The PDK used here is ASAP7 with modified .lib files: the timing, capacitance and power values were changed, while the .lef, .gds and wire RC files are unchanged. All results below are for the modified .lib, and differ from what the original PDK gives.

**src/rtl/iq_deserializer.sv**
```systemverilog
`timescale 1ns/1ps
// Serial I/Q framer + sign extension into a show-ahead FIFO for the packetizer.
// Word is readable one edge after the last frame bit is sampled; when the FIFO is full a push is dropped unless a pop happens on the same edge.

module iq_deser_fifo #(
    parameter int DW = 32,
    parameter int AW = 4
) (
    input  logic          clk,
    input  logic          rst,
    input  logic          i_push,
    input  logic [DW-1:0] i_dat,
    input  logic          i_pop,
    output logic [DW-1:0] o_dat,
    output logic          o_full,
    output logic          o_empty
);
    localparam logic [AW:0] PTR_ONE = (AW+1)'(1);

    logic [DW-1:0] r_mem [0:(2**AW)-1];
    logic [AW:0]   r_wr_ptr;
    logic [AW:0]   r_rd_ptr;
    logic          w_wr_en;
    logic          w_rd_en;

    assign o_empty = (r_wr_ptr == r_rd_ptr);
    assign o_full  = (r_wr_ptr[AW] != r_rd_ptr[AW]) &&
                     (r_wr_ptr[AW-1:0] == r_rd_ptr[AW-1:0]);
    assign w_rd_en = i_pop && !o_empty;
    // A pop on the same edge frees the slot being written, so full does not block it.
    assign w_wr_en = i_push && (!o_full || w_rd_en);

    always_ff @(posedge clk) begin
        if (rst) begin
            r_wr_ptr <= '0;
            r_rd_ptr <= '0;
        end else begin
            if (w_wr_en) r_wr_ptr <= r_wr_ptr + PTR_ONE;
            if (w_rd_en) r_rd_ptr <= r_rd_ptr + PTR_ONE;
        end
    end

    always_ff @(posedge clk) begin
        if (w_wr_en) r_mem[r_wr_ptr[AW-1:0]] <= i_dat;
    end

    assign o_dat = o_empty ? '0 : r_mem[r_rd_ptr[AW-1:0]];
endmodule

module iq_deserializer #(
    parameter int FIFO_AW     = 4,
    parameter int SAMPLE_BITS = 13
) (
    input  logic        clk,
    input  logic        rst,
    input  logic        ser_data,
    input  logic        ser_valid,
    input  logic        rd_en,
    output logic [31:0] rd_data,
    output logic        rd_dr,
    output logic        locked,
    output logic [15:0] sync_err_cnt,
    output logic [15:0] drop_cnt
);
    typedef enum logic {S_HUNT, S_LOCKED} state_t;

    state_t      r_state;
    state_t      w_state_nxt;
    // Only the last 31 bits are kept; the incoming bit completes the 32-bit window.
    logic [30:0] r_sr;
    logic [31:0] w_sr_nxt;
    logic [4:0]  r_bit_cnt;
    logic [4:0]  w_bit_cnt_nxt;
    logic        w_sync_ok;
    logic        w_push;
    logic        w_sync_fail;
    logic [31:0] w_word;
    logic        r_push_vld;
    logic [31:0] r_push_dat;
    logic [15:0] r_sync_err_cnt;
    logic [15:0] r_drop_cnt;
    logic        w_full;
    logic        w_empty;
    logic        w_drop;

    assign w_sr_nxt  = {r_sr, ser_data};
    assign w_sync_ok = (w_sr_nxt[31:30] == 2'b10) && (w_sr_nxt[15:14] == 2'b01);
    assign w_word    = {{(16-SAMPLE_BITS){w_sr_nxt[29]}}, w_sr_nxt[29 -: SAMPLE_BITS],
                        {(16-SAMPLE_BITS){w_sr_nxt[13]}}, w_sr_nxt[13 -: SAMPLE_BITS]};

    always_comb begin
        w_state_nxt   = r_state;
        w_bit_cnt_nxt = r_bit_cnt;
        w_push        = 1'b0;
        w_sync_fail   = 1'b0;
        if (ser_valid) begin
            case (r_state)
                S_HUNT: begin
                    if (w_sync_ok) begin
                        w_push        = 1'b1;
                        w_state_nxt   = S_LOCKED;
                        w_bit_cnt_nxt = 5'd0;
                    end
                end
                S_LOCKED: begin
                    w_bit_cnt_nxt = r_bit_cnt + 5'd1;
                    if (r_bit_cnt == 5'd31) begin
                        if (w_sync_ok) begin
                            w_push = 1'b1;
                        end else begin
                            w_sync_fail   = 1'b1;
                            w_state_nxt   = S_HUNT;
                            w_bit_cnt_nxt = 5'd0;
                        end
                    end
                end
                default: w_state_nxt = S_HUNT;
            endcase
        end
    end

    always_ff @(posedge clk) begin
        if (rst) begin
            r_state        <= S_HUNT;
            r_sr           <= '0;
            r_bit_cnt      <= '0;
            r_push_vld     <= 1'b0;
            r_push_dat     <= '0;
            r_sync_err_cnt <= '0;
        end else begin
            r_state    <= w_state_nxt;
            r_bit_cnt  <= w_bit_cnt_nxt;
            r_push_vld <= w_push;
            if (ser_valid) r_sr       <= w_sr_nxt[30:0];
            if (w_push)    r_push_dat <= w_word;
            if (w_sync_fail && (r_sync_err_cnt != 16'hFFFF))
                r_sync_err_cnt <= r_sync_err_cnt + 16'd1;
        end
    end

    assign w_drop = r_push_vld && w_full && !(rd_en && !w_empty);

    always_ff @(posedge clk) begin
        if (rst) begin
            r_drop_cnt <= '0;
        end else if (w_drop && (r_drop_cnt != 16'hFFFF)) begin
            r_drop_cnt <= r_drop_cnt + 16'd1;
        end
    end

    iq_deser_fifo #(
        .DW (32),
        .AW (FIFO_AW)
    ) u_fifo (
        .clk     (clk),
        .rst     (rst),
        .i_push  (r_push_vld),
        .i_dat   (r_push_dat),
        .i_pop   (rd_en),
        .o_dat   (rd_data),
        .o_full  (w_full),
        .o_empty (w_empty)
    );

    assign rd_dr        = !w_empty;
    assign locked       = (r_state == S_LOCKED);
    assign sync_err_cnt = r_sync_err_cnt;
    assign drop_cnt     = r_drop_cnt;
endmodule

```
**config.mk**
```make
export PLATFORM = asap7
export DESIGN_NAME = iq_deserializer
export DESIGN_NICKNAME = d
export VERILOG_FILES = /design/src/rtl/iq_deserializer.sv
export SDC_FILE = /design/constraint.sdc
export NUM_CORES = 1
export LEC_CHECK = 0
export ABC_AREA = 0
export BC_NLDM_LIB_FILES = /design/modified/asap7sc7p5t_AO_RVT_FF_nldm_211120.lib /design/modified/asap7sc7p5t_INVBUF_RVT_FF_nldm_220122.lib /design/modified/asap7sc7p5t_OA_RVT_FF_nldm_211120.lib /design/modified/asap7sc7p5t_SIMPLE_RVT_FF_nldm_211120.lib /design/modified/asap7sc7p5t_SEQ_RVT_FF_nldm_220123.lib
export BUFFER_PORTS_ARGS = -buffer_cell BUFx2_ASAP7_75t_R
export CAP_MARGIN = 20
export CORE_UTILIZATION = 65
export CORNER = BC
export DETAILED_ROUTE_END_ITERATION = 6
export PLACE_DENSITY = 0.87
export SYNTH_ARGS = -nofsm -noshare
export SYNTH_HDL_FRONTEND = slang
export SYNTH_SLANG_ARGS = --single-unit
```
**constraint.sdc**
```tcl
# times in ps, capacitances in fF
create_clock -name clk -period 720 [get_ports clk]
set_input_delay 72 -clock clk [delete_from_list [all_inputs] [get_ports clk]]
set_output_delay 72 -clock clk [all_outputs]
set_load 1 [all_outputs]
```
**asap7_excerpts/config.mk**
```make
# Some lines of asap7/config.mk
# A value set with ?= is a default, which the design's own settings replace.
export DONT_USE_CELLS          = *x1p*_ASAP7* *xp*_ASAP7*
export DONT_USE_CELLS          += SDF* ICG*
export MIN_ROUTING_LAYER       ?= M2
export MIN_CLK_ROUTING_LAYER   ?= M4
export MAX_ROUTING_LAYER       ?= M7
```
**asap7_excerpts/tech.lef**
```lef
# Some lines of asap7/lef/asap7_tech_1x_201209.lef
LAYER M2
  TYPE ROUTING ;
  DIRECTION HORIZONTAL ;
  WIDTH 0.018 ;
  PITCH 0.045 0.036 ;
END M2
LAYER M3
  TYPE ROUTING ;
  DIRECTION VERTICAL ;
  PITCH 0.036 ;
  WIDTH 0.018 ;
END M3
LAYER M4
  TYPE ROUTING ;
  DIRECTION HORIZONTAL ;
  PITCH 0.048 ;
  WIDTH 0.024 ;
END M4
LAYER M5
  TYPE ROUTING ;
  DIRECTION VERTICAL ;
  PITCH 0.048 ;
  WIDTH 0.024 ;
END M5
LAYER M6
  TYPE ROUTING ;
  DIRECTION HORIZONTAL ;
  PITCH 0.064 ;
  WIDTH 0.032 ;
END M6
LAYER M7
  TYPE ROUTING ;
  DIRECTION VERTICAL ;
  PITCH 0.064 ;
  WIDTH 0.032 ;
  TYPE ROUTING ;
  DIRECTION VERTICAL ;
END M7
# Some lines of asap7/lef/asap7sc7p5t_28_R_1x_220121a.lef
SITE asap7sc7p5t
  CLASS CORE ;
  SIZE 0.054 BY 0.270 ;
END asap7sc7p5t
```
**asap7_excerpts/setRC.tcl**
```tcl
# Some lines of asap7/setRC.tcl
# kohm/um and fF/um, for estimates until the routed wires are extracted.
set_layer_rc -layer M2 -resistance 4.62311E-02 -capacitance 1.84542E-01
set_layer_rc -layer M3 -resistance 3.63251E-02 -capacitance 1.53955E-01
set_layer_rc -layer M4 -resistance 2.03083E-02 -capacitance 1.89434E-01
set_layer_rc -layer M5 -resistance 1.93005E-02 -capacitance 1.71593E-01
set_layer_rc -layer M6 -resistance 1.18619E-02 -capacitance 1.76146E-01
set_layer_rc -layer M7 -resistance 1.25311E-02 -capacitance 1.47030E-01
set_wire_rc -signal -resistance 3.23151E-02 -capacitance 1.73323E-01
set_wire_rc -clock -resistance 5.13971E-02 -capacitance 1.44549E-01
```
**asap7_excerpts/modified/cells.lib**
```liberty
/* modified .lib (not the original values) */
/* Excerpt of the modified library that the flow read. It holds, for a selection of cell families,
   the type with the most instances after synthesis of run 1. It also covers part of the worst setup
   path after layout of run 1. Delay tables are given for some arcs of that path, cut to the rows
   and columns near its slews and loads. Of an arc's conditions, only those that set its delay on
   the path are kept. The other tables are samples, cut to their first index points. Units and
   nominal conditions, the same in each file, are given once. Other cells, attributes and tables are
   omitted. */
/* /design/modified/asap7sc7p5t_AO_RVT_FF_nldm_211120.lib (modified) */
library (asap7sc7p5t_AO_RVT_FF_nldm_211120) {
  delay_model : table_lookup;
  capacitive_load_unit (1,ff);
  leakage_power_unit : "1pW";
  time_unit : "1ps";
  voltage_unit : "1V";
  input_threshold_pct_fall : 50;
  input_threshold_pct_rise : 50;
  nom_voltage : 0.77;
  output_threshold_pct_fall : 50;
  output_threshold_pct_rise : 50;
  slew_lower_threshold_pct_fall : 10;
  slew_lower_threshold_pct_rise : 10;
  slew_upper_threshold_pct_fall : 90;
  slew_upper_threshold_pct_rise : 90;
  lu_table_template (delay_template_7x7_x1) {
    variable_1 : input_net_transition;
    variable_2 : total_output_net_capacitance;
  }
  cell (AOI21x1_ASAP7_75t_R) {
    area : 0.11664;
    leakage_power () {
      value : 73.5213;
    }
    pin (Y) {
      direction : output;
      function : "(!A1 * !B) + (!A2 * !B)";
      timing () {
        related_pin : "A1";
        timing_sense : negative_unate;
        timing_type : combinational;
        cell_rise (delay_template_7x7_x1) {
          index_1 ("5, 10");
          index_2 ("0.36, 0.72");
          values ( \
            "7.16177, 8.40524", \
            "8.29002, 9.67238" \
          );
        }
      }
    }
    pin (A1) {
      direction : input;
      capacitance : 1.48775;
    }
    pin (A2) {
      direction : input;
      capacitance : 1.30772;
    }
    pin (B) {
      direction : input;
      capacitance : 1.48994;
    }
  }
}
/* /design/modified/asap7sc7p5t_INVBUF_RVT_FF_nldm_220122.lib (modified) */
library (asap7sc7p5t_INVBUF_RVT_FF_nldm_211120) {
  lu_table_template (delay_template_7x7_x1) {
    variable_1 : input_net_transition;
    variable_2 : total_output_net_capacitance;
  }
  cell (BUFx2_ASAP7_75t_R) {
    area : 0.0729;
    leakage_power () {
      value : 86.1088;
    }
    pin (Y) {
      direction : output;
      function : "A";
      timing () {
        related_pin : "A";
        timing_sense : positive_unate;
        timing_type : combinational;
        cell_rise (delay_template_7x7_x1) {
          index_1 ("10, 20");
          index_2 ("1.44, 2.88, 5.76");
          values ( \
            "13.225, 15.3473, 19.1227", \
            "15.7391, 17.8482, 21.6139" \
          );
        }
      }
    }
    pin (A) {
      direction : input;
      capacitance : 0.525108;
    }
  }
  cell (BUFx3_ASAP7_75t_R) {
    area : 0.08748;
    pin (Y) {
      direction : output;
      function : "A";
      timing () {
        related_pin : "A";
        timing_sense : positive_unate;
        timing_type : combinational;
        cell_fall (delay_template_7x7_x1) {
          index_1 ("80, 160");
          index_2 ("46.08, 92.16");
          values ( \
            "59.7536, 92.4582", \
            "68.5488, 101.305" \
          );
        }
      }
    }
    pin (A) {
      direction : input;
      capacitance : 0.631097;
    }
  }
  cell (BUFx6f_ASAP7_75t_R) {
    area : 0.1458;
    pin (Y) {
      direction : output;
      function : "A";
      timing () {
        related_pin : "A";
        timing_sense : positive_unate;
        timing_type : combinational;
        cell_fall (delay_template_7x7_x1) {
          index_1 ("80, 160");
          index_2 ("11.52, 23.04, 46.08");
          values ( \
            "29.4246, 34.1418, 42.73", \
            "37.8197, 42.737, 51.386" \
          );
        }
      }
    }
    pin (A) {
      direction : input;
      capacitance : 1.21318;
    }
  }
  cell (INVx1_ASAP7_75t_R) {
    area : 0.04374;
    leakage_power () {
      value : 19.8959;
    }
    pin (Y) {
      direction : output;
      function : "!A";
      timing () {
        related_pin : "A";
        timing_sense : negative_unate;
        timing_type : combinational;
        cell_rise (delay_template_7x7_x1) {
          index_1 ("5, 10");
          index_2 ("0.72, 1.44");
          values ( \
            "7.61913, 10.5162", \
            "9.78734, 12.9832" \
          );
        }
      }
    }
    pin (A) {
      direction : input;
      capacitance : 0.581159;
    }
  }
}
/* /design/modified/asap7sc7p5t_OA_RVT_FF_nldm_211120.lib (modified) */
library (asap7sc7p5t_OA_RVT_FF_nldm_211120) {
  lu_table_template (delay_template_7x7_x1) {
    variable_1 : input_net_transition;
    variable_2 : total_output_net_capacitance;
  }
  power_lut_template (power_template_7x7_x1) {
    variable_1 : input_transition_time;
    variable_2 : total_output_net_capacitance;
  }
  cell (OA211x2_ASAP7_75t_R) {
    area : 0.11664;
    leakage_power () {
      value : 51.6389;
    }
    pin (Y) {
      direction : output;
      function : "(A1 * B * C) + (A2 * B * C)";
      timing () {
        related_pin : "B";
        timing_sense : positive_unate;
        timing_type : combinational;
        when : "(A1 * !A2 * C)";
        cell_rise (delay_template_7x7_x1) {
          index_1 ("20, 40, 80");
          index_2 ("1.44, 2.88");
          values ( \
            "24.2968, 27.3138", \
            "27.8045, 30.8472", \
            "32.7318, 35.876" \
          );
        }
      }
      internal_power () {
        related_pin : "C";
        when : "(!A1 * A2 * B)";
        rise_power (power_template_7x7_x1) {
          index_1 ("5, 10");
          index_2 ("1.44, 2.88, 5.76");
          values ( \
            "0.162054, 0.16629, 0.17281", \
            "0.160551, 0.164644, 0.171221" \
          );
        }
      }
    }
    pin (A1) {
      direction : input;
      capacitance : 0.487049;
    }
    pin (A2) {
      direction : input;
      capacitance : 0.513377;
    }
    pin (B) {
      direction : input;
      capacitance : 0.393315;
    }
    pin (C) {
      direction : input;
      capacitance : 0.402535;
    }
  }
}
/* /design/modified/asap7sc7p5t_SIMPLE_RVT_FF_nldm_211120.lib (modified) */
library (asap7sc7p5t_SIMPLE_RVT_FF_nldm_250407) {
  lu_table_template (delay_template_7x7) {
    variable_1 : input_net_transition;
    variable_2 : total_output_net_capacitance;
  }
  power_lut_template (power_template_7x7) {
    variable_1 : input_transition_time;
    variable_2 : total_output_net_capacitance;
  }
  cell (AND2x2_ASAP7_75t_R) {
    area : 0.08748;
    cell_leakage_power : 49.3503;
    leakage_power () {
      value : 49.3503;
    }
    pin (Y) {
      direction : output;
      function : "(A * B)";
    }
    pin (A) {
      direction : input;
      capacitance : 0.548561;
    }
    pin (B) {
      direction : input;
      capacitance : 0.559701;
    }
  }
  cell (AND3x1_ASAP7_75t_R) {
    area : 0.08748;
    pin (Y) {
      direction : output;
      function : "(A * B * C)";
      timing () {
        related_pin : "C";
        timing_sense : positive_unate;
        timing_type : combinational;
        cell_rise (delay_template_7x7) {
          index_1 ("5, 10");
          index_2 ("0.72, 1.44");
          values ( \
            "24.5022, 28.2273", \
            "25.4597, 29.1781" \
          );
        }
      }
    }
    pin (A) {
      direction : input;
      capacitance : 0.633722;
    }
    pin (B) {
      direction : input;
      capacitance : 0.594074;
    }
    pin (C) {
      direction : input;
      capacitance : 0.626054;
    }
  }
  cell (NAND2x1_ASAP7_75t_R) {
    area : 0.08748;
    cell_leakage_power : 51.116;
    leakage_power () {
      value : 51.116;
    }
    pin (Y) {
      direction : output;
      function : "(!A) + (!B)";
      timing () {
        related_pin : "B";
        timing_sense : negative_unate;
        timing_type : combinational;
        cell_rise (delay_template_7x7) {
          index_1 ("40, 80, 160");
          index_2 ("0.72, 1.44");
          values ( \
            "19.4614, 24.8054", \
            "26.6444, 33.681", \
            "37.7449, 46.7981" \
          );
        }
      }
      internal_power () {
        related_pin : "B";
        rise_power (power_template_7x7) {
          index_1 ("5, 10");
          index_2 ("0.72, 1.44");
          values ( \
            "0.258992, 0.283162", \
            "0.236216, 0.257186" \
          );
        }
      }
    }
    pin (A) {
      direction : input;
      capacitance : 1.34872;
    }
    pin (B) {
      direction : input;
      capacitance : 1.35069;
    }
  }
  cell (NOR2x1_ASAP7_75t_R) {
    area : 0.08748;
    cell_leakage_power : 33.9459;
    leakage_power () {
      value : 33.9459;
    }
    pin (Y) {
      direction : output;
      function : "(!A * !B)";
      timing () {
        related_pin : "A";
        timing_sense : negative_unate;
        timing_type : combinational;
        cell_rise (delay_template_7x7) {
          index_1 ("5, 10");
          index_2 ("0.72, 1.44, 2.88");
          values ( \
            "10.4339, 13.3389, 19.0207", \
            "12.3081, 15.3058, 21.016" \
          );
        }
      }
    }
    pin (A) {
      direction : input;
      capacitance : 1.25286;
    }
    pin (B) {
      direction : input;
      capacitance : 1.26982;
    }
  }
  cell (OR3x1_ASAP7_75t_R) {
    area : 0.08748;
    cell_leakage_power : 50.2366;
    leakage_power () {
      value : 50.2366;
    }
    pin (Y) {
      direction : output;
      function : "(A) + (B) + (C)";
      timing () {
        related_pin : "A";
        timing_sense : positive_unate;
        timing_type : combinational;
        cell_rise (delay_template_7x7) {
          index_1 ("5, 10");
          index_2 ("0.72, 1.44");
          values ( \
            "13.3806, 16.1686", \
            "15.2655, 18.057" \
          );
        }
      }
    }
    pin (A) {
      direction : input;
      capacitance : 0.575252;
    }
    pin (B) {
      direction : input;
      capacitance : 0.539605;
    }
    pin (C) {
      direction : input;
      capacitance : 0.568716;
    }
  }
  cell (XNOR2x2_ASAP7_75t_R) {
    area : 0.16038;
    cell_leakage_power : 74.0952;
    leakage_power () {
      value : 74.0952;
    }
    pin (Y) {
      direction : output;
      function : "(A * B) + (!A * !B)";
      timing () {
        related_pin : "A";
        timing_sense : non_unate;
        timing_type : combinational;
        cell_rise (delay_template_7x7) {
          index_1 ("5, 10, 20");
          index_2 ("1.44, 2.88");
          values ( \
            "28.4074, 31.5137", \
            "29.9903, 33.104", \
            "32.7607, 35.8704" \
          );
        }
      }
    }
    pin (A) {
      direction : input;
      capacitance : 1.00648;
    }
    pin (B) {
      direction : input;
      capacitance : 0.943336;
    }
  }
}
/* /design/modified/asap7sc7p5t_SEQ_RVT_FF_nldm_220123.lib (modified) */
library (asap7sc7p5t_SEQ_RVT_FF_nldm_220123) {
  lu_table_template (delay_template_7x7) {
    variable_1 : input_net_transition;
    variable_2 : total_output_net_capacitance;
  }
  power_lut_template (passive_power_template_7x1) {
    variable_1 : input_transition_time;
  }
  cell (DFFHQNx1_ASAP7_75t_R) {
    area : 0.2916;
    leakage_power () {
      value : 146.177;
    }
    pin (QN) {
      direction : output;
      function : "IQN";
    }
    pin (CLK) {
      direction : input;
      capacitance : 0.683833;
      internal_power () {
        when : "(!D * !QN)";
        fall_power (passive_power_template_7x1) {
          index_1 ("5, 10");
          values ( \
            "0.437963, 0.434428" \
          );
        }
      }
    }
    pin (D) {
      direction : input;
      capacitance : 0.813968;
    }
    ff (IQN,IQNN) {
      clocked_on : "CLK";
      next_state : "!D";
    }
  }
  cell (DFFHQNx3_ASAP7_75t_R) {
    area : 0.32076;
    pin (QN) {
      direction : output;
      function : "IQN";
      timing () {
        related_pin : "CLK";
        timing_sense : non_unate;
        timing_type : rising_edge;
        cell_fall (delay_template_7x7) {
          index_1 ("10, 20");
          index_2 ("23.04, 46.08");
          values ( \
            "97.829, 124.268", \
            "101.299, 127.757" \
          );
        }
      }
    }
    pin (CLK) {
      direction : input;
      capacitance : 0.684048;
    }
    pin (D) {
      direction : input;
      capacitance : 0.81435;
    }
    ff (IQN,IQNN) {
      clocked_on : "CLK";
      next_state : "!D";
    }
  }
}
```
# results with the modified .lib
The excerpt's cells in the synthesized netlist of run 1
Cells by type: DFFHQNx1 (number 526, total area 153.382 sq um); NAND2x1 (number 456, total area 39.891 sq um); INVx1 (number 294, total area 12.860 sq um); OA211x2 (number 288, total area 33.592 sq um); AOI21x1 (number 255, total area 29.743 sq um); AND2x2 (number 200, total area 17.496 sq um); BUFx2 (number 189, total area 13.778 sq um); AND3x1 (number 72, total area 6.299 sq um); BUFx3 (number 41, total area 3.587 sq um); OR3x1 (number 30, total area 2.624 sq um); NOR2x1 (number 18, total area 1.575 sq um); BUFx6f (number 17, total area 2.479 sq um); XNOR2x2 (number 9, total area 1.443 sq um); other types (31) (number 420, total area 47.997 sq um); all cells (number 2815, total area 366.745 sq um).

Cell delays on the worst setup path of the routed design of run 1
With extracted wires. A load is pins plus wire; the timer also models wire resistance, so a delay can differ from the table's value at that load.

Path type: reg2out. Launch clock arrival: 70.7 ps.

Arc by arc: DFFHQNx3 (timing arc CLK -> QN, transitions rise -> fall, input wire delay 0.0 ps, slew at the input 13.7 ps, load capacitance 32.98 fF, arc delay 105.1 ps, output arrival 175.8 ps); BUFx6f (timing arc A -> Y, transitions fall -> fall, input wire delay 5.7 ps, slew at the input 103.6 ps, load capacitance 22.29 fF, arc delay 30.6 ps, output arrival 212.1 ps); BUFx16f (timing arc A -> Y, transitions fall -> fall, input wire delay 13.9 ps, slew at the input 49.8 ps, load capacitance 92.87 fF, arc delay 28.0 ps, output arrival 254.0 ps); BUFx3 (timing arc A -> Y, transitions fall -> fall, input wire delay 33.9 ps, slew at the input 116.2 ps, load capacitance 58.85 fF, arc delay 64.7 ps, output arrival 352.5 ps); NAND2x1 (timing arc B -> Y, transitions fall -> rise, input wire delay 19.2 ps, slew at the input 118.0 ps, load capacitance 0.48 fF, arc delay 29.2 ps, output arrival 401.0 ps); OA211x2 (timing arc B -> Y, transitions rise -> rise, input wire delay 0.0 ps, slew at the input 31.8 ps, load capacitance 0.69 fF, arc delay 24.8 ps, output arrival 425.8 ps); OA33x2 (timing arc B1 -> Y, transitions rise -> rise, input wire delay 0.1 ps, slew at the input 11.6 ps, load capacitance 0.90 fF, arc delay 21.3 ps, output arrival 447.2 ps); AND3x1 (timing arc C -> Y, transitions rise -> rise, input wire delay 0.1 ps, slew at the input 8.7 ps, load capacitance 1.02 fF, arc delay 26.7 ps, output arrival 474.0 ps); BUFx2 (timing arc A -> Y, transitions rise -> rise, input wire delay 0.1 ps, slew at the input 16.9 ps, load capacitance 1.21 fF, arc delay 14.6 ps, output arrival 488.8 ps).

Arrival: 488.9 ps. Required time: 648.0 ps. Path slack: 159.1 ps.

# results with the modified .lib
==> results.json, run 1 <==
{
  "yosys_most_used_dff": "DFFHQNx1",
  "end_kind": "output pin",
  "yosysSeqAreaShare_pct": 41.8,
  "status": "completed",
  "skew_ps": 9.69,
  "cp.arrival_ps": 489,
  "ir_drop_mv": 2.22,
  "whs_path_depth": 2,
  "design.die.area_um2": 663,
  "crit_fanout": 88,
  "highest_layer": "M6",
  "wl_m3_mm": 3.68,
  "grtUsageTotal_pct": 12.8,
  "relSlewSlack_pct": 19.2,
  "path_delay_family": "buffers and inverters",
  "cp_data_required_time_ps": 648,
  "start_util_pct": 65.9,
  "nFillCells": 2628,
  "clkLatencyLatePin_ps": 73,
  "die_w_um": 25.8,
  "max_freq_mhz": 1780,
  "wl_m2_mm": 2.59,
  "cts.clk_slew.worst_paths_ps": 14,
  "synth_nets": 2820,
  "wl_m4_um": 876,
  "leakage_nw": 211,
  "critPathLaunchType": "flip-flop",
  "yosys.area.top_type": "DFFHQNx1",
  "port_buffers": 70,
  "synth_cell_type_count": 44,
  "cts_made_buffers": 31,
  "synth_area_leaders": "DFFHQNx1 42%, NAND2x1 11%, OA211x2 9.2%",
  "drc": 0,
  "place_congestion": 0.579,
  "cts.sinks": 526,
  "rsz0062_at_grt": "false",
  "core_um2": 557,
  "critical_path_class": "flip-flop to output pin",
  "power_density_nw_per_um2": 4160,
  "slowest_stage": "DFFHQNx3",
  "area_delta_synth_final_pct": 0.481,
  "yosys_warnings": 1,
  "drtAntennaViolNets": 0,
  "synth_cells": 2815,
  "cts_tree": "done",
  "hpwl_mm": 4.52,
  "wl_mm": 7.28,
  "worstHoldPathType": "input pin to flip-flop",
  "path_cells": "BUFx6f -> BUFx16f -> BUFx3 -> NAND2x1 -> OA211x2 -> OA33x2 -> AND3x1 -> BUFx2",
  "die-height_um": 25.8,
  "viasPerCell": 8.47,
  "h-tree-depth": 1,
  "finalSetupTns_ps": 0,
  "reg2regPathDepth": 5,
  "cts_root_buf": "BUFx8",
  "synth_seq_cells": 526,
  "cpPeakStageDelay_ps": 105,
  "ios": 71,
  "cp_num_cells": 8,
  "post_cts_resize_count": 0,
  "drive_gt1_share_pct": 35.2,
  "holdBufCountCts": 0,
  "post_drt_wl_per_cell_um": 2.55,
  "period_minus_slack_ps": 561,
  "dr.pass1.iters": 4,
  "overflow": 0,
  "power_mw": 1.53,
  "cap_violations": 0,
  "cts_buffer_depth": 3,
  "synth_top_area_share_pct": 41.8,
  "hold_violations": 0,
  "final_nets": 2658,
  "diodes": 0,
  "drt-initial-drc-count": 714,
  "vias": 24160,
  "rows": 87,
  "synth-async-reset-ratio_pct": 0,
  "path_buf_inv": 4,
  "grt_max_degree": 114,
  "grt_pass1_vias": 22085,
  "netlist_area_um2": 367,
  "setup_viol": 0,
  "grt_pass1_wl_mm": 11.3,
  "cts_setup_buffers": 0,
  "syn-mean-instance-area_um2": 0.130,
  "min_period_over_period_pct": 77.9,
  "worst_pin_slew_ps": 259,
  "slew_violations": 0
}
-- cells in the final DEF, fill, tap and decap left out, types with 6 or more instances in the layout --
| cell type | instances |
|---|---|
| BUFx2 | 70 |
| NAND2x1 | 456 |
| AO21x1 | 17 |
| OR2x2 | 11 |
| AND3x1 | 72 |
| INVx5 | 7 |
| OAI21x1 | 12 |
| NOR2x1 | 18 |
| OA21x2 | 205 |
| OR4x1 | 24 |
| OR3x1 | 29 |
| AND2x2 | 200 |
| DFFHQNx1 | 523 |
| AND4x1 | 14 |
| AOI21x1 | 255 |
| OA211x2 | 288 |
| XNOR2x2 | 9 |
| AND5x1 | 9 |
| BUFx3 | 15 |
| OA33x2 | 52 |
| INVx4 | 8 |
| BUFx12 | 6 |
| INVx1 | 292 |
| BUFx16f | 30 |
-- cell type report --
class	count	area [µm²]	area share [%]
clock buffer	40	11.3	3.05
clock inverter	18	2.38	0.645
inverter	295	12.9	3.51
multi-input combinational	1709	176	47.7
sequential	526	153	41.6
tap	174	5.07	1.38
timing repair buffer	90	7.49	2.03
-- stage by stage --
step / util [%] / worst slack [ps] / hold WS [ps] / instance area (µm²) / cells
detailed placement: 63.6 / 250 / 47.9 / 354 / 2792
global placement: 63.6 / 254 / 47.6 / 354 / 2792
floorplan: - / 412 / 46.6 / 367 / 2815
CTS: 66.1 / 178 / 14.3 / 368 / 2850
global route: 66.2 / 145 / 14.5 / 369 / 2852
finish: 66.2 / 159 / 16.7 / 369 / 2852
-- power breakdown --
part	total, mW	internal, mW	switching (mW)
Combinational	0.0713	0.0370	0.0342
Sequential	0.698	0.675	0.0232
Clock	0.762	0.281	0.481
Total	1.53	0.993	0.539
-- logic make-up after synthesis --
group / Yosys count / synth area share [%]
AOI/OAI and AO/OA: 839 / 26.4
DFF: 526 / 41.8
buffers and inverters: 580 / 10.2
xor gates and xnor gates: 15 / 0.660
and+or+nand+nor: 855 / 20.9
-- final timing paths --
path	startpoint	end	slack [ps]
setup / recovery	flip-flop	rd_data[22]	159
hold / removal	ser_data	r_sr[0]$_SDFFE_PP0P_	17
setup reg to reg	u_fifo.r_wr_ptr[0]$_SDFFE_PP0P_	u_fifo.r_mem[7][17]$_DFFE_PP_	235
hold reg to reg	u_fifo.r_mem[7][8]$_DFFE_PP_	u_fifo.r_mem[7][8]$_DFFE_PP_	48
-- routing by layer --
layer | up-vias | GRT usage [%]
M1 | 9091 | -
M2 | 13260 | 30.5
M3 | 1648 | 27.2
M4 | 159 | 2.57
M5 | 2 | 1.80
M6 | 0 | 0
M7 | - | 0
-- cell usage after synthesis (5+ instances only) --
cell type	n
AND2x2	200
AND3x1	72
AND4x1	14
AND5x1	9
AO21x1	17
AO31x2	5
AOI21x1	255
BUFx2	189
BUFx3	41
BUFx4	11
BUFx4f	8
BUFx5	16
BUFx6f	17
DFFHQNx1	526
INVx1	294
NAND2x1	456
NOR2x1	18
NOR3x1	5
OA211x2	288
OA21x2	205
OA33x2	52
OAI21x1	12
OR2x2	11
OR3x1	30
OR4x1	24
OR5x1	5
XNOR2x2	9
XOR2x2	5
-- sequential cells by signal, summed over array words and instances, names as in the netlist, named ones only --
name and cells:
drop_cnt 16, r_bit_cnt 5, u_fifo.r_wr_ptr 5, r_sr 31, u_fifo.r_mem 416, sync_err_cnt 16, locked 1, r_push_dat 26
r_push_vld 1, u_fifo.r_rd_ptr 5
-- worst register-to-register path: cells and delay by family (launching register included) --
kind,cells,stage delay (ps)
xor+xnor,1,61
flops,1,103
simple gates,2,210
compound gates,2,95
Power figures use the tool's default switching activity.
==> run 2, diff against run 1 <==
Settings changed: CORE_UTILIZATION 65 to 57, PLACE_DENSITY 0.87 to 0.81.
Clock period 720 ps to 510 ps, I/O delays scaled along.
# results with the modified .lib
==> run 2 against run 1 <==
Against the previous run:
- the run now ends with negative setup slack unresolved
- cell count rose by 2.7%
- hold slack got worse by 9.3 ps
- design area rose by 1.1%
- power rose by 41%
- utilization fell by 7.6 points
- sequential cell count did not move
- critical path depth fell by 1
- clock power rose by 42%
- non-clock buffer count rose by 19
- first-iteration DRC count rose by 9.2%
- combinational power rose by 39%
- clock skew rose by 1.8 ps
- highest routed layer is now M5
==> results.json, run 2 (synthesis gave the netlist of run 1 again) <==
{
  "status": "finished, violations left",
  "violations": "negative setup slack",
  "overflow": 0,
  "grtUsageTotal_pct": 11.7,
  "slowest_stage": "DFFHQNx3",
  "leakage_nw": 213,
  "setup_viol": 10,
  "final_common_cell": "DFFHQNx1",
  "core_um2": 636,
  "critPathLaunchType": "flip-flop",
  "drtAntennaViolNets": 0,
  "sw_frac_of_total_pct": 35.7,
  "cap_violations": 0,
  "p_int_mw": 1.39,
  "path_cells": "BUFx6f -> BUFx6f -> NAND2x1 -> OA211x2 -> OA33x2 -> AND3x1 -> BUFx2",
  "critical_path_class": "flip-flop to output pin",
  "max_freq_mhz": 1920,
  "slew_violations": 0,
  "power_density_nw_per_um2": 5810,
  "combPwrFrac_pct": 4.6,
  "die-height_um": 27.4,
  "h-tree-depth": 1,
  "seqPwrFrac_pct": 45.5,
  "grt_pass1_vias": 22044,
  "finalSetupTns_ps": -83.6,
  "final_cells": 2930,
  "area_delta_synth_final_pct": 1.56,
  "min_period_over_period_pct": 102,
  "grt_use_m2_pct": 28.1,
  "wl_mm": 7.57,
  "viasPerCell": 8.27,
  "worstHoldPathType": "input pin to flip-flop",
  "path_common_cell": "BUFx6f",
  "clock_power_share_pct": 49.9,
  "largest_reg_flops": 416,
  "cts_made_buffers": 31,
  "relSlewSlack_pct": 9.12,
  "hold_violations": 0,
  "cts_buffer_depth": 3,
  "clkLatencyLatePin_ps": 75,
  "die_w_um": 27.4,
  "hold-worst-slack_ps": 7.37,
  "grt_pass1_wl_mm": 11.6,
  "dp_cells": 2871,
  "cts.sinks": 526,
  "crit_fanout": 93,
  "gr-usage-m4_pct": 1.87,
  "cp.arrival_ps": 470,
  "period_minus_slack_ps": 521,
  "p_switching_mw": 0.773,
  "dr.pass1.iters": 4,
  "nFillCells": 3109,
  "cts.clk_slew.worst_paths_ps": 15,
  "drive_gt1_share_pct": 35.7,
  "path_buf_inv": 3,
  "end_kind": "output pin",
  "ir_drop_mv": 3.42,
  "post_cts_resize_count": 0,
  "cp_data_required_time_ps": 459,
  "start_util_pct": 57.7,
  "setup_ws_ps": -11.4,
  "drc": 0,
  "drt-initial-drc-count": 780,
  "path_delay_family": "buffers and inverters",
  "place_congestion": 0.564,
  "cts_tree": "done",
  "design.die.area_um2": 749,
  "final_nets": 2677,
  "rsz0062_at_grt": "false",
  "rows": 93,
  "m3_usage_pct": 24.7,
  "multi_input_area_um2": 176,
  "cts_root_buf": "BUFx8",
  "regArea_um2": 153,
  "port_buffers": 70,
  "post_drt_wl_per_cell_um": 2.58,
  "grt-busiest-layer": "M2",
  "worst_pin_slew_ps": 291,
  "mostFrequentLayoutCells": "523 x DFFHQNx1, 456 x NAND2x1, 292 x INVx1",
  "ios": 71,
  "hpwl_mm": 4.68,
  "skew_ps": 11.5,
  "grt_max_degree": 94,
  "diodes": 0,
  "vias": 24229,
  "cpPeakStageDelay_ps": 66
}
==> run 2: cell count changes in the layout (fill, tap and decap cells not counted), moves of 2 or more <==
| cell | change |
|---|---|
| BUFx5 | -2 |
| BUFx3 | +11 |
| BUFx16f | -2 |
| BUFx6f | +9 |
| CKINVDCx5p33 | +2 |
| INVx5 | +2 |
| INVx4 | -2 |
==> run 2: what timing repair did <==
action                                 in CTS  in global routing
hold buffers                                1                  0
endpoints found under the hold margin       1                  0
setup buffers                               0                  0
==> run 2: layout make-up <==
cell class | count | share of cell area [%]
Timing Repair Buffer | 109 | 2.47
Clock inverter | 21 | 0.904
Sequential cell | 526 | 41.2
Inverter | 295 | 3.48
Tap cell | 233 | 1.82
Multi-Input combinational cell | 1709 | 47.2
Clock buffer | 37 | 2.90
==> run 2: stage by stage <==
step	util (%)	power [mW]	area (µm²)	setup slack [ps]
floorplan	-	1.10	367	223
global placement	56.3	1.12	358	124
detailed placement	56.3	1.12	358	115
CTS	58.6	2.17	372	73.3
global route	58.6	2.21	372	10.9
finish	58.6	2.16	372	-11.4
==> run 2: tightest hold or removal path, cell delays in order <==
cell,delay (ps)
BUFx2,9
BUFx2,11
OA211x2,22
==> run 2: metal layers <==
layer	part of all wire, %	vias up	wire [µm]
M2	37	13328	2790
M5	2.0	0	152
M6	0	0	0
M4	11	148	817
M7	0	-	0
M1	-	9128	-
M3	50	1625	3810
==> run 2: power groups by stage <==
stage | clock, mW | sequential (mW) | combinational, mW
floorplan | 0 | 1.01 | 0.0953
global placement | 0 | 1.02 | 0.0970
detailed placement | 0 | 1.02 | 0.0982
CTS | 1.08 | 0.987 | 0.0989
global route | 1.12 | 0.986 | 0.104
finish | 1.08 | 0.985 | 0.0994
==> run 2: path summary, 6_finish.rpt <==
check	start	end	slack (ps)	cells past startpoint
worst max register to register	u_fifo.r_wr_ptr[3]$_SDFFE_PP0P_	u_fifo.r_mem[9][20]$_DFFE_PP_	90	7
worst min-delay path	ser_data	r_sr[0]$_SDFFE_PP0P_	7	3
worst min register to register	u_fifo.r_mem[7][23]$_DFFE_PP_	u_fifo.r_mem[7][23]$_DFFE_PP_	48	1
worst max-delay path	flip-flop	rd_data[31]	-11	7
